### src/rtl/serial_adder_ctrl.sv
// Bit-serial add/subtract controller: one full adder, one bit per clock, LSB first.
// Results land on sum/cout with a single-cycle done pulse WIDTH edges after start.
module serial_adder_ctrl #(
    parameter int unsigned WIDTH = 8
) (
    input  logic             clk,
    input  logic             rst,
    input  logic             start,
    input  logic             sub,
    input  logic [WIDTH-1:0] a,
    input  logic [WIDTH-1:0] b,
    input  logic             cin,
    output logic             busy,
    output logic             done,
    output logic [WIDTH-1:0] sum,
    output logic             cout
);

    localparam int unsigned CNT_W = $clog2(WIDTH + 1);
    localparam logic [CNT_W-1:0] LAST_BIT = CNT_W'(WIDTH - 1);

    localparam logic [1:0] S_IDLE = 2'd0;
    localparam logic [1:0] S_RUN  = 2'd1;
    localparam logic [1:0] S_DONE = 2'd2;

    logic [1:0]       state_q, state_d;
    logic [CNT_W-1:0] cnt_q, cnt_d;
    logic [WIDTH-1:0] a_q, a_d;
    logic [WIDTH-1:0] b_q, b_d;
    logic             c_q, c_d;
    logic [WIDTH-1:0] res_q, res_d;
    logic [WIDTH-1:0] sum_q, sum_d;
    logic             cout_q, cout_d;
    logic             busy_q, busy_d;
    logic             done_q, done_d;
    logic             fa_s, fa_c;

    // The single full adder, always looking at the current LSBs and carry.
    always_comb begin
        fa_s = a_q[0] ^ b_q[0] ^ c_q;
        fa_c = (a_q[0] & b_q[0]) | (a_q[0] & c_q) | (b_q[0] & c_q);
    end

    always_comb begin
        state_d = state_q;
        cnt_d   = cnt_q;
        a_d     = a_q;
        b_d     = b_q;
        c_d     = c_q;
        res_d   = res_q;
        sum_d   = sum_q;
        cout_d  = cout_q;
        busy_d  = busy_q;
        done_d  = 1'b0;

        case (state_q)
            S_IDLE: begin
                if (start) begin
                    // Subtract is a + ~b + 1, so cin is replaced by a forced carry.
                    a_d     = a;
                    b_d     = sub ? ~b : b;
                    c_d     = sub ? 1'b1 : cin;
                    cnt_d   = '0;
                    busy_d  = 1'b1;
                    state_d = S_RUN;
                end
            end
            S_RUN: begin
                a_d   = {1'b0, a_q[WIDTH-1:1]};
                b_d   = {1'b0, b_q[WIDTH-1:1]};
                c_d   = fa_c;
                res_d = {fa_s, res_q[WIDTH-1:1]};
                cnt_d = cnt_q + CNT_W'(1);
                if (cnt_q == LAST_BIT) begin
                    sum_d   = {fa_s, res_q[WIDTH-1:1]};
                    cout_d  = fa_c;
                    done_d  = 1'b1;
                    busy_d  = 1'b0;
                    state_d = S_DONE;
                end
            end
            S_DONE: begin
                state_d = S_IDLE;
            end
            default: begin
                state_d = S_IDLE;
                busy_d  = 1'b0;
            end
        endcase
    end

    always_ff @(posedge clk or posedge rst) begin
        if (rst) begin
            state_q <= S_IDLE;
            cnt_q   <= '0;
            a_q     <= '0;
            b_q     <= '0;
            c_q     <= 1'b0;
            res_q   <= '0;
            sum_q   <= '0;
            cout_q  <= 1'b0;
            busy_q  <= 1'b0;
            done_q  <= 1'b0;
        end else begin
            state_q <= state_d;
            cnt_q   <= cnt_d;
            a_q     <= a_d;
            b_q     <= b_d;
            c_q     <= c_d;
            res_q   <= res_d;
            sum_q   <= sum_d;
            cout_q  <= cout_d;
            busy_q  <= busy_d;
            done_q  <= done_d;
        end
    end

    assign busy = busy_q;
    assign done = done_q;
    assign sum  = sum_q;
    assign cout = cout_q;

endmodule

### config.mk
export PLATFORM = ihp-sg13g2
export DESIGN_NAME = serial_adder_ctrl
export DESIGN_NICKNAME = d
export VERILOG_FILES = /design/src/rtl/serial_adder_ctrl.sv
export SDC_FILE = /design/constraint.sdc
export NUM_CORES = 1
export LEC_CHECK = 0
export ABC_AREA = 1
export BUFFER_PORTS_ARGS = -buffer_cell sg13g2_buf_2
export CORE_MARGIN = 22
export CORE_UTILIZATION = 53
export CTS_CLUSTER_SIZE = 5
export DETAILED_ROUTE_END_ITERATION = 8
export GPL_ROUTABILITY_DRIVEN = 0
export PLACE_DENSITY = 0.84
export SYNTH_ARGS = -nofsm -noshare
export SYNTH_HDL_FRONTEND = slang
export SYNTH_SLANG_ARGS = --single-unit
### constraint.sdc
create_clock -name clk -period 1.19 [get_ports clk]
set_input_delay 0.0595 -clock clk [delete_from_list [all_inputs] [get_ports clk]]
set_output_delay 0.0595 -clock clk [all_outputs]
set_load 0.005 [all_outputs]
# [Word-level counts from Yosys, hierarchy flattened]
# Index checks and enable logic that the tools add are counted.
[totals] reg_bits=42 input_bits=21 output_inout_bits=11 wordCells=49
[classes] n_addsub=1 n_eq_ne=5 muxes=18 n_bitwise=9 n_reduce_logical=6
[ops] cell="8-bit one-hot mux with 2 select lines" n=2
[ops] cell="8-bit two-way mux" n=3
[ops] cell="8-bit inverter" n=1
[ops] cell="4-bit one-hot mux with 2 select lines" n=1
[ops] cell="1-bit two-way mux" n=6
[ops] cell="2-bit AND reduction" n=3
[ops] cell="4-bit by 1-bit adder with 4-bit output, second input constant" n=1
[ops] cell="4-bit by 3-bit == test with 1-bit output, second input constant" n=1
[ops] cell="2-bit two-way mux" n=2
[ops] cell="4-bit two-way mux" n=1
[ops] cell="2-bit != test, second input constant" n=2
[ops] cell="2-bit one-hot mux with 2 select lines" n=1
[ops] cell="1-bit bitwise AND" n=3
[ops] cell="1-bit one-hot mux with 3 select lines" n=1
[ops] cell="3-bit AND reduction" n=1
[ops] cell="2-bit by 1-bit == test with 1-bit output, second input constant" n=1
[ops] cell="2-bit == test, second input constant" n=1
[ops] cell="2-bit logical NOT" n=1
[ops] cell="1-bit OR" n=2
[ops] cell="1-bit one-hot mux with 2 select lines" n=1
[ops] cell="2-bit nonzero test" n=1
[ops] cell="1-bit XOR" n=2
[ops] cell="1-bit inverter" n=1

# [Logic depth before layout (Yosys ltp)]
# Gate-level depths: netlist of the first run.
[depth] word_depth=4 mapped_depth=7 depth_no_buf=6

# [Least setup slack after synthesis of the first run]
# OpenSTA, ideal clock, no wires.
[synth_path] path_kind="reg2reg" startpoint="reg state_q[0]" endpoint="reg a_q[0]" setup_ns=0.126 arrival_ns=0.727 required_time_ns=1.064 setup_slack_ns=0.337 stages_incl_launch_ff=7 path_buffers=2 synth_period_minus_slack_ns=0.853 path_cell_list="dfrbpq_1 > buf_4 > o21ai_1 > inv_2 > buf_4 > nor2_1 > a21oi_1"
[synth_via] elab_chain_len=3 word_cells_on_any_way=6 cone_classes="2 x eq/ne; 1 x mux; 3 x reduce/logical"
[synth_rtl] element="start, declared" line="26" rtl="logic [1:0] state_q, state_d;"
[synth_rtl] element="start signal, assigned" line="105" rtl="state_q <= state_d;"
[synth_rtl] element="2-bit by 1-bit == test with 1-bit output or 2-bit logical NOT (tied branches)" line="56" rtl="case (state_q)"
[synth_rtl] element="2-bit nonzero test (no line) or 2-bit != test (tied branches)"
[synth_rtl] element="2-bit AND reduction (no line)"
[synth_rtl] element="end signal, assigned" line="96" rtl="a_q <= '0;"
[synth_rtl] element="end signal, assigned" line="107" rtl="a_q <= a_d;"
[synth_rtl] element="end, declared" line="28" rtl="logic [WIDTH-1:0] a_q, a_d;"
# Several ways; a longest one is shown, not always the timed one.
# A chain may end at the register's enable or synchronous reset.

# [Worst setup path after layout of the first run]
[layout_path] startpoint="reg cnt_q[0]" endpoint="reg sum_q[7] (netlist: sum[7])"
[layout_via] elab_chain_len=2
[layout_rtl] element="start, declared" line="27" rtl="logic [CNT_W-1:0] cnt_q, cnt_d;"
[layout_rtl] element="start signal, assigned" line="106" rtl="cnt_q <= cnt_d;"
[layout_rtl] element="4-bit by 3-bit == test with 1-bit output" line="74" rtl="if (cnt_q == LAST_BIT) begin"
[layout_rtl] element="2-bit AND reduction (no line)"
[layout_rtl] element="end signal, assigned" line="111" rtl="sum_q <= sum_d;"
[layout_rtl] element="end, declared" line="32" rtl="logic [WIDTH-1:0] sum_q, sum_d;"
# Every way passes these cells.

==> impl_metrics.json, run 1 <==
{
  "worstMarginPinSlew_ns": 0.225,
  "grt_pass1_vias": 1484,
  "clk_latency_ns": 0.22,
  "multi_input_area_um2": 1310,
  "finalNonFillerCells": 267,
  "post-route-min-period_ns": 1.01,
  "path_common_cell": "nand2_1",
  "cts_root_buf": "buf_4",
  "combPwrFrac_pct": 26.4,
  "nWellTaps": 0,
  "grt_usage_pct": 5.13,
  "hp-start": "a[7]",
  "place_hpwl_mm": 4.24,
  "sw_frac_of_total_pct": 25.3,
  "synth_seq_cells": 41,
  "status": "finished, final reports clean",
  "share_seq_of_total_power_pct": 61.2,
  "initial_core_util_pct": 54.3,
  "post-cts-setup-buffers": 0,
  "max-cap-violations": 0,
  "leakage_nw": 173,
  "skew_ns": 0.00532,
  "drv_slew": 0,
  "ir_drop_v": 0.00801,
  "cp.required_ns": 1.29,
  "via_per_inst": 5.34,
  "cts_sinks": 41,
  "yosysTopAreaCellShare_pct": 57.8,
  "drive_gt1_share_pct": 17.6,
  "clkPwrFrac_pct": 12.5,
  "antennaDiodeCount": 0,
  "fill_cells": 329,
  "final_area_um2": 3980,
  "setup-violations-final": 0,
  "worstPathArrival_ns": 1.11,
  "grt_overflow": 0,
  "cts_tree": "built",
  "netlist_area_um2": 3480,
  "utilization_pct": 62.1,
  "grtUsagemetal2_pct": 14.2,
  "ys_seq_area_share_pct": 57.8,
  "rows": 21,
  "cp_max_fo": 8,
  "crit_slowest_cell": "dfrbpq_1",
  "synth_area_leaders": "dfrbpq_1 58%, nand2_1 15%, xnor2_1 3.8%",
  "final_common_cell": "nand2_1",
  "top_usage_layer": "Metal2",
  "end_kind": "flip-flop",
  "startpoint": "cnt_q[0]",
  "p_per_area_nw_per_um2": 1210,
  "post_synth_num_cell_types": 20,
  "grt_max_degree": 9,
  "p_sw_mw": 1.22,
  "period_share_pct": 84.7,
  "power.internal_mw": 3.60,
  "path_clk_slew_ns": 0.04,
  "initialDrtViolationCount": 63,
  "grtUsagemetal4_pct": 0,
  "ant_nets": 0,
  "die-height_um": 125,
  "dr.pass1.iters": 4,
  "core_um2": 6400,
  "antenna_found_initial": 0,
  "clock.fmax_mhz": 992,
  "seqCellArea_um2": 2010,
  "path_cells": "nand2_1 -> nor2_1 -> nand3_1 -> buf_1 -> nand2_1 -> nand2_1",
  "hold_class": "in2reg",
  "ys.warnings.count": 1,
  "die_area_um2": 15600,
  "io_pins": 32,
  "placed_cell_area_um2": 3810,
  "vias": 1425,
  "wl_per_cell_um": 20.5,
  "crit_type": "reg2reg",
  "drc": 0,
  "fin_setup_tns_ns": 0,
  "drv_fanout": 0,
  "die_w_um": 125,
  "grt_pass1_wl_mm": 8.89,
  "grt_setup_unrepaired": "no",
  "syn-num-nets": 230,
  "layout_common_cells": "72 x nand2_1, 41 x dfrbpq_1, 33 x buf_2, 17 x buf_1, 16 x nor2_1",
  "h-tree-depth": 3,
  "cts_buffer_depth": 2,
  "numCtsBuffers": 9,
  "ctsHoldBuffers": 0,
  "use_metal3_pct": 7.21,
  "max_stage_delay_ns": 0.22,
  "synth_area_leader_cell": "dfrbpq_1",
  "nets": 283,
  "io_buffer_count": 31,
  "place_inst": 251,
  "slew_headroom_pct": 91.0,
  "r2r_start": "cnt_q[0]",
  "syn_inst": 209,
  "routed_wl_mm": 5.48,
  "area_growth_pct": 14.4,
  "ctsResizeCount": 0,
  "synth_area_per_cell_um2": 16.6,
  "finalHoldViolations": 0,
  "cp-start-kind": "flip-flop"
}
[kinds of logic after synthesis]
kind of cell              after synthesis  share of synthesized area, %
and+or+nand+nor                       111                          24.6
DFF                                    41                          57.8
AOI/OAI and AO/OA                      24                          6.26
buffers and inverters                  18                          4.44
xor gates and xnor gates                9                          3.76
muxes                                   6                          3.13
[flip-flops by register name, summed over array words and instances, names as in the netlist]
| signal | flops |
|---|---|
| c_q | 1 |
| busy | 1 |
| sum | 8 |
| cout | 1 |
| b_q | 8 |
| res_q | 7 |
| done | 1 |
| a_q | 8 |
| state_q | 2 |
| cnt_q | 4 |
[power groups by stage]
stage	registers (mW)	clock network, mW	logic (mW)
final	2.95	0.601	1.27
after global routing	3.00	0.673	1.44
after CTS	2.96	0.616	1.29
after detailed placement	2.98	0	1.28
after global placement	2.96	0	1.24
after floorplan	2.91	0	0.965
[layer usage]
layer	vias to the layer above	wire, um
Metal4	0	93
Metal3	17	2150
Metal5	-	0
Metal2	598	3230
Metal1	810	-
[Yosys cell counts]
master    count
nand2_1      72
dfrbpq_1     41
nor2_1       16
o21ai_1      13
a21oi_1      11
nand3_1      11
xnor2_1       9
nand2b_1      8
inv_1         7
mux2_1        6
buf_1         4
buf_4         2
inv_2         2
buf_2         1
buf_8         1
inv_4         1
nor2_2        1
nor2b_1       1
nor3_1        1
nor3_2        1
[metrics by stage]
stage          setup slack, ns  hold WS [ns]  total power [mW]
2_1_floorplan            0.208         0.170              3.88
3_3_place_gp             0.249         0.243              4.20
3_5_place_dp             0.210         0.248              4.26
4_1_cts                  0.196        0.0132              4.86
5_1_grt                 0.0618        0.0230              5.11
6_report                 0.181        0.0165              4.82
[area by class of cell]
cell class / instances / area share [%]
repair buffers: 50 / 10.6
clock buffers: 9 / 3.28
multi-input cells: 150 / 33.0
inverters: 10 / 1.60
flip-flops and latches: 41 / 50.5
clock inverters: 7 / 0.958
[worst max-delay path: cells and delay by family (launching register included)]
kind          cells  cell delay (ns)
buf+inv           1             0.18
flops             1             0.22
simple gates      5             0.50
[path summary, 6_finish.rpt]
kind | to | slack, ns | depth (start not counted)
max in group asynchronous | a_q[0] | 0.67 | 4
worst min-delay path | a_q[7] | 0.02 | 3
worst max register to register | sum[7] | 0.18 | 6
worst min register to register | b_q[2] | 0.29 | 2
min in group asynchronous | sum[5] | 0.14 | 2
worst max-delay path | sum[7] | 0.18 | 6
Power figures use the tool's default switching activity.
==> run 2: changes to the inputs <==
Clock period 1.19 ns to 0.95 ns, I/O delays scaled along.
==> run 2 against run 1 <==
Register-to-register slack worse by 0.13 ns. Utilization increased by 1.8 points. Worst setup slack worse by 0.13 ns. Design area is 2.9% higher. Largest cell class unchanged.
==> impl_metrics.json, run 2 (synthesized netlist as in run 1, its figures left out) <==
{
  "leakage_nw": 167,
  "utilization_pct": 63.9,
  "grt_overflow": 0,
  "initial_core_util_pct": 54.3,
  "crit_family": "simple AND/OR/NAND/NOR gates",
  "finalHoldViolations": 0,
  "cts_tree": "built",
  "p_total_mw": 6.16,
  "h-tree-depth": 3,
  "p_per_area_nw_per_um2": 1510,
  "die_area_um2": 15600,
  "die_w_um": 125,
  "skew_ns": 0.00281,
  "wl_per_cell_um": 20.0,
  "area_growth_pct": 17.7,
  "grt_max_degree": 9,
  "ant_nets": 0,
  "vias": 1476,
  "drv_fanout": 0,
  "ir_drop_v": 0.0129,
  "cts_root_buf": "buf_4",
  "cp_max_fo": 6,
  "period_share_pct": 94.5,
  "critPathBufInv": 1,
  "crit_slowest_cell": "dfrbpq_1",
  "routed_wl_mm": 5.59,
  "cts_sinks": 41,
  "end_kind": "flip-flop",
  "clock.fmax_mhz": 1110,
  "status": "finished, final reports clean",
  "rows": 21,
  "worstMarginPinSlew_ns": 0.212,
  "cts_buffer_depth": 2,
  "hold_class": "in2reg",
  "cp-start-kind": "flip-flop",
  "crit_type": "reg2reg",
  "numCtsBuffers": 9,
  "slew_headroom_pct": 91.5,
  "hp-start": "a[7]",
  "setup-violations-final": 0,
  "die-height_um": 125,
  "place_hpwl_mm": 4.45,
  "dr.pass1.iters": 4,
  "worstPathArrival_ns": 1.00,
  "layout_common_cells": "72 x nand2_1, 40 x dfrbpq_1, 37 x buf_2, 23 x buf_1, 15 x nor2_1",
  "grt_usage_pct": 5.19,
  "nWellTaps": 0,
  "drc": 0,
  "nets": 295,
  "core_um2": 6400,
  "path_cells": "nand2_1 -> nor2_2 -> nand3_1 -> buf_2 -> nand2_1 -> nand2_1",
  "clk_latency_ns": 0.22,
  "io_buffer_count": 31,
  "initialDrtViolationCount": 50,
  "max_stage_delay_ns": 0.22,
  "antennaDiodeCount": 0,
  "final_common_cell": "nand2_1",
  "cp.required_ns": 1.05,
  "path_common_cell": "nand2_1",
  "post-route-min-period_ns": 0.898,
  "startpoint": "cnt_q[0]",
  "grt_pass1_vias": 1551,
  "antenna_found_initial": 0,
  "io_pins": 32,
  "grt_pass1_wl_mm": 8.95,
  "drive_gt1_share_pct": 20.1,
  "fill_cells": 320,
  "max-cap-violations": 0,
  "path_clk_slew_ns": 0.04,
  "via_per_inst": 5.29,
  "r2r_start": "cnt_q[0]",
  "drv_slew": 0,
  "ctsHoldBuffers": 0
}
run 2: cell count changes in the layout (fill, tap and decap cells not counted):
cell / delta
buf_1: +6
buf_2: +4
buf_4: +2
dfrbpq_1: -1
dfrbpq_2: +1
inv_1: -1
inv_2: +1
nor2_1: -1
nor2_2: +1
run 2: repair_timing:
action,in CTS,in global routing
setup buffers,0,1
setup endpoints to repair,0,13
gates resized for setup,0,5
run 2: report_power, final:
group | internal, mW | switching [mW]
combinational | 0.826 | 0.897
sequential | 3.41 | 0.280
clock | 0.369 | 0.378
total | 4.61 | 1.56
run 2: tightest hold or removal path: cells and delay by family:
family	cells	cell delay [ns]
buffers and inverters	2	0.09
AOI/OAI and AO/OA	1	0.07
run 2: worst paths after layout:
| kind | endpoint | slack, ns | cells after the start |
|---|---|---|---|
| min in group asynchronous | a_q[7] | 0.17 | 3 |
| worst min register to register | b_q[7] | 0.29 | 2 |
| worst max-delay path | sum[3] | 0.05 | 6 |
| worst min-delay path | a_q[7] | 0.02 | 3 |
| max in group asynchronous | b_q[1] | 0.60 | 3 |
| worst max register to register | sum[3] | 0.05 | 6 |
run 2: final cells by class:
type	count	area, um^2	share of cell area (%)
clock buffers	9	131	3.19
clock inverters	7	38.1	0.931
inverters	10	65.3	1.60
multi-input cells	150	1320	32.2
flip-flops and latches	41	2010	49.1
repair buffers	62	532	13.0
run 2: metal layers:
metal	routed length, um	GRT usage [%]	vias up	part of all wire [%]
Metal1	-	-	829	-
Metal5	0	0	-	0
Metal4	65	0	0	1.2
Metal3	2280	7.53	10	41
Metal2	3250	14.1	637	58
run 2: metrics by stage:
stage | TNS, ns | setup slack, ns | instance area (um^2) | std cells | hold slack, ns
after floorplan | 0 | 0.0969 | 3480 | 209 | 0.158
after global placement | 0 | 0.0988 | 3910 | 262 | 0.226
after detailed placement | 0 | 0.0395 | 3910 | 262 | 0.257
after CTS | 0 | 0.0225 | 4080 | 278 | 0.0175
after global routing | -0.00393 | -0.00285 | 4090 | 279 | 0.0147
final | 0 | 0.0519 | 4090 | 279 | 0.0218
==> run 3: changes to the inputs <==
Settings changed: CELL_PAD_IN_SITES_DETAIL_PLACEMENT from default to 0, CELL_PAD_IN_SITES_GLOBAL_PLACEMENT from default to 1, CORE_UTILIZATION 53 to 45, PLACE_DENSITY 0.84 to 0.88.
==> run 3 against run 2 <==
Critical path depth unchanged. Sequential power is essentially flat. Via count shrank 1.6%. Wire length is 1.0% lower. Cell count fell by 0.72%. Design area hardly changed. Total power shrank 0.18%. Global-route usage fell by 0.39 points. Flip-flop and latch count stayed put.
==> impl_metrics.json, run 3 (synthesized netlist as in run 1, its figures left out) <==
{
  "die_w_um": 132,
  "drv_fanout": 0,
  "cp_max_fo": 7,
  "grt_overflow": 0,
  "core_um2": 7600,
  "max-cap-violations": 0,
  "grt_setup_unrepaired": "no",
  "setup-violations-final": 0,
  "post-cts-setup-buffers": 0,
  "hold_class": "in2reg",
  "hold_end": "b_q[7]",
  "wl_metal4_um": 53,
  "leakage_nw": 234,
  "rr_endpoint": "a_q[2]",
  "wl_per_cell_um": 20.0,
  "end_kind": "flip-flop",
  "reg2reg_slack_ns": 0.08,
  "p_per_area_nw_per_um2": 1500,
  "cp-start-kind": "flip-flop",
  "die-height_um": 132,
  "skew_ns": 0.00529,
  "fin_setup_tns_ns": 0,
  "via_per_inst": 5.24,
  "initialDrtViolationCount": 37,
  "vias": 1452,
  "cts_root_buf": "buf_4",
  "antennaDiodeCount": 0,
  "place_hpwl_mm": 4.29,
  "layout_common_cells": "71 x nand2_1, 41 x dfrbpq_1, 35 x buf_2, 22 x buf_1, 16 x nor2_1",
  "cts_sinks": 41,
  "numCtsBuffers": 9,
  "cts_buffer_depth": 2,
  "drv_slew": 0,
  "nWellTaps": 0,
  "wl_metal2_mm": 3.17,
  "post-route-min-period_ns": 0.875,
  "io_pins": 32,
  "p_total_mw": 6.15,
  "worstPathArrival_ns": 0.97,
  "r2r_start": "state_q[0]",
  "io_buffer_count": 31,
  "clock.fmax_mhz": 1140,
  "h-tree-depth": 3,
  "ir_drop_v": 0.0108,
  "grt_pass1_wl_mm": 9.32,
  "cts_tree": "built",
  "antenna_found_initial": 0,
  "path_clk_slew_ns": 0.04,
  "pre_cts_slack_ns": 0.0383,
  "area_growth_pct": 17.7,
  "setup_ws_ns": 0.0752,
  "slew_headroom_pct": 91.0,
  "final_common_cell": "nand2_1",
  "grt_max_degree": 9,
  "rows": 23,
  "cp.required_ns": 1.05,
  "dr.pass1.iters": 4,
  "holdPathStages": 3,
  "placed_cell_area_um2": 3900,
  "routed_wl_mm": 5.53,
  "die_area_um2": 17400,
  "period_share_pct": 92.1,
  "reg2regPathDepth": 6,
  "hp-start": "b[7]",
  "crit_type": "reg2reg",
  "drive_gt1_share_pct": 19.1,
  "ant_nets": 0,
  "worstMarginPinSlew_ns": 0.225,
  "drc": 0,
  "nets": 293,
  "grt_usage_pct": 4.81,
  "finalHoldViolations": 0,
  "grt_pass1_vias": 1571,
  "final_area_um2": 4090,
  "initial_core_util_pct": 45.8,
  "clk_latency_ns": 0.23,
  "status": "finished, final reports clean",
  "wl_metal3_mm": 2.31
}
==> run 3: how the worst max path moves through the flow <==
stage	start	to	slack, ns	cells past startpoint
after floorplan	state_q[0]	a_q[0]	0.1	6
after global placement	cnt_q[0]	cout	0.06	6
after detailed placement	cnt_q[0]	sum[3]	0.04	6
after CTS	state_q[0]	a_q[2]	0.02	6
after global routing	cnt_q[0]	sum[6]	0.003	6
final	state_q[0]	a_q[2]	0.08	6
==> run 3: layout make-up <==
cell class	instances	area, um^2
clock buffers	9	131
flip-flops and latches	41	2010
clock inverters	7	38.1
multi-input cells	150	1320
fillers	453	3500
inverters	10	65.3
repair buffers	60	532
==> run 3: worst max-delay path, stage by stage, from the launching register on <==
cell	delay [ns]
dfrbpq_1	0.21
inv_2	0.04
nor2_2	0.09
buf_2	0.13
buf_2	0.13
nand2_1	0.06
a21oi_1	0.08
==> run 3: report_power, final <==
| group | total (mW) | internal, mW | switching (mW) |
|---|---|---|---|
| Clock | 0.767 | 0.370 | 0.397 |
| Combinational | 1.70 | 0.826 | 0.870 |
| Sequential | 3.69 | 3.41 | 0.280 |
| Total | 6.15 | 4.61 | 1.55 |
==> run 3: routing by layer <==
metal,GRT usage (%),part of all wire [%],vias to the layer above
Metal1,-,-,830
Metal2,12.8,57,612
Metal3,7.13,42,10
Metal4,0,0.96,0
Metal5,0,0,-
==> run 3: repair_timing <==
item                                    CTS  global route
endpoints found under the hold margin     1             0
resized for setup                         0             3
endpoints found under the setup margin    0            14
hold buffers                              1             0
==> run 3: stage by stage <==
step,util [%],hold slack (ns),instances
2_1_floorplan,-,0.158,209
3_3_place_gp,51.3,0.225,260
3_5_place_dp,51.3,0.232,260
4_1_cts,53.8,0.0344,277
5_1_grt,53.9,0.0352,277
6_report,53.9,0.0371,277
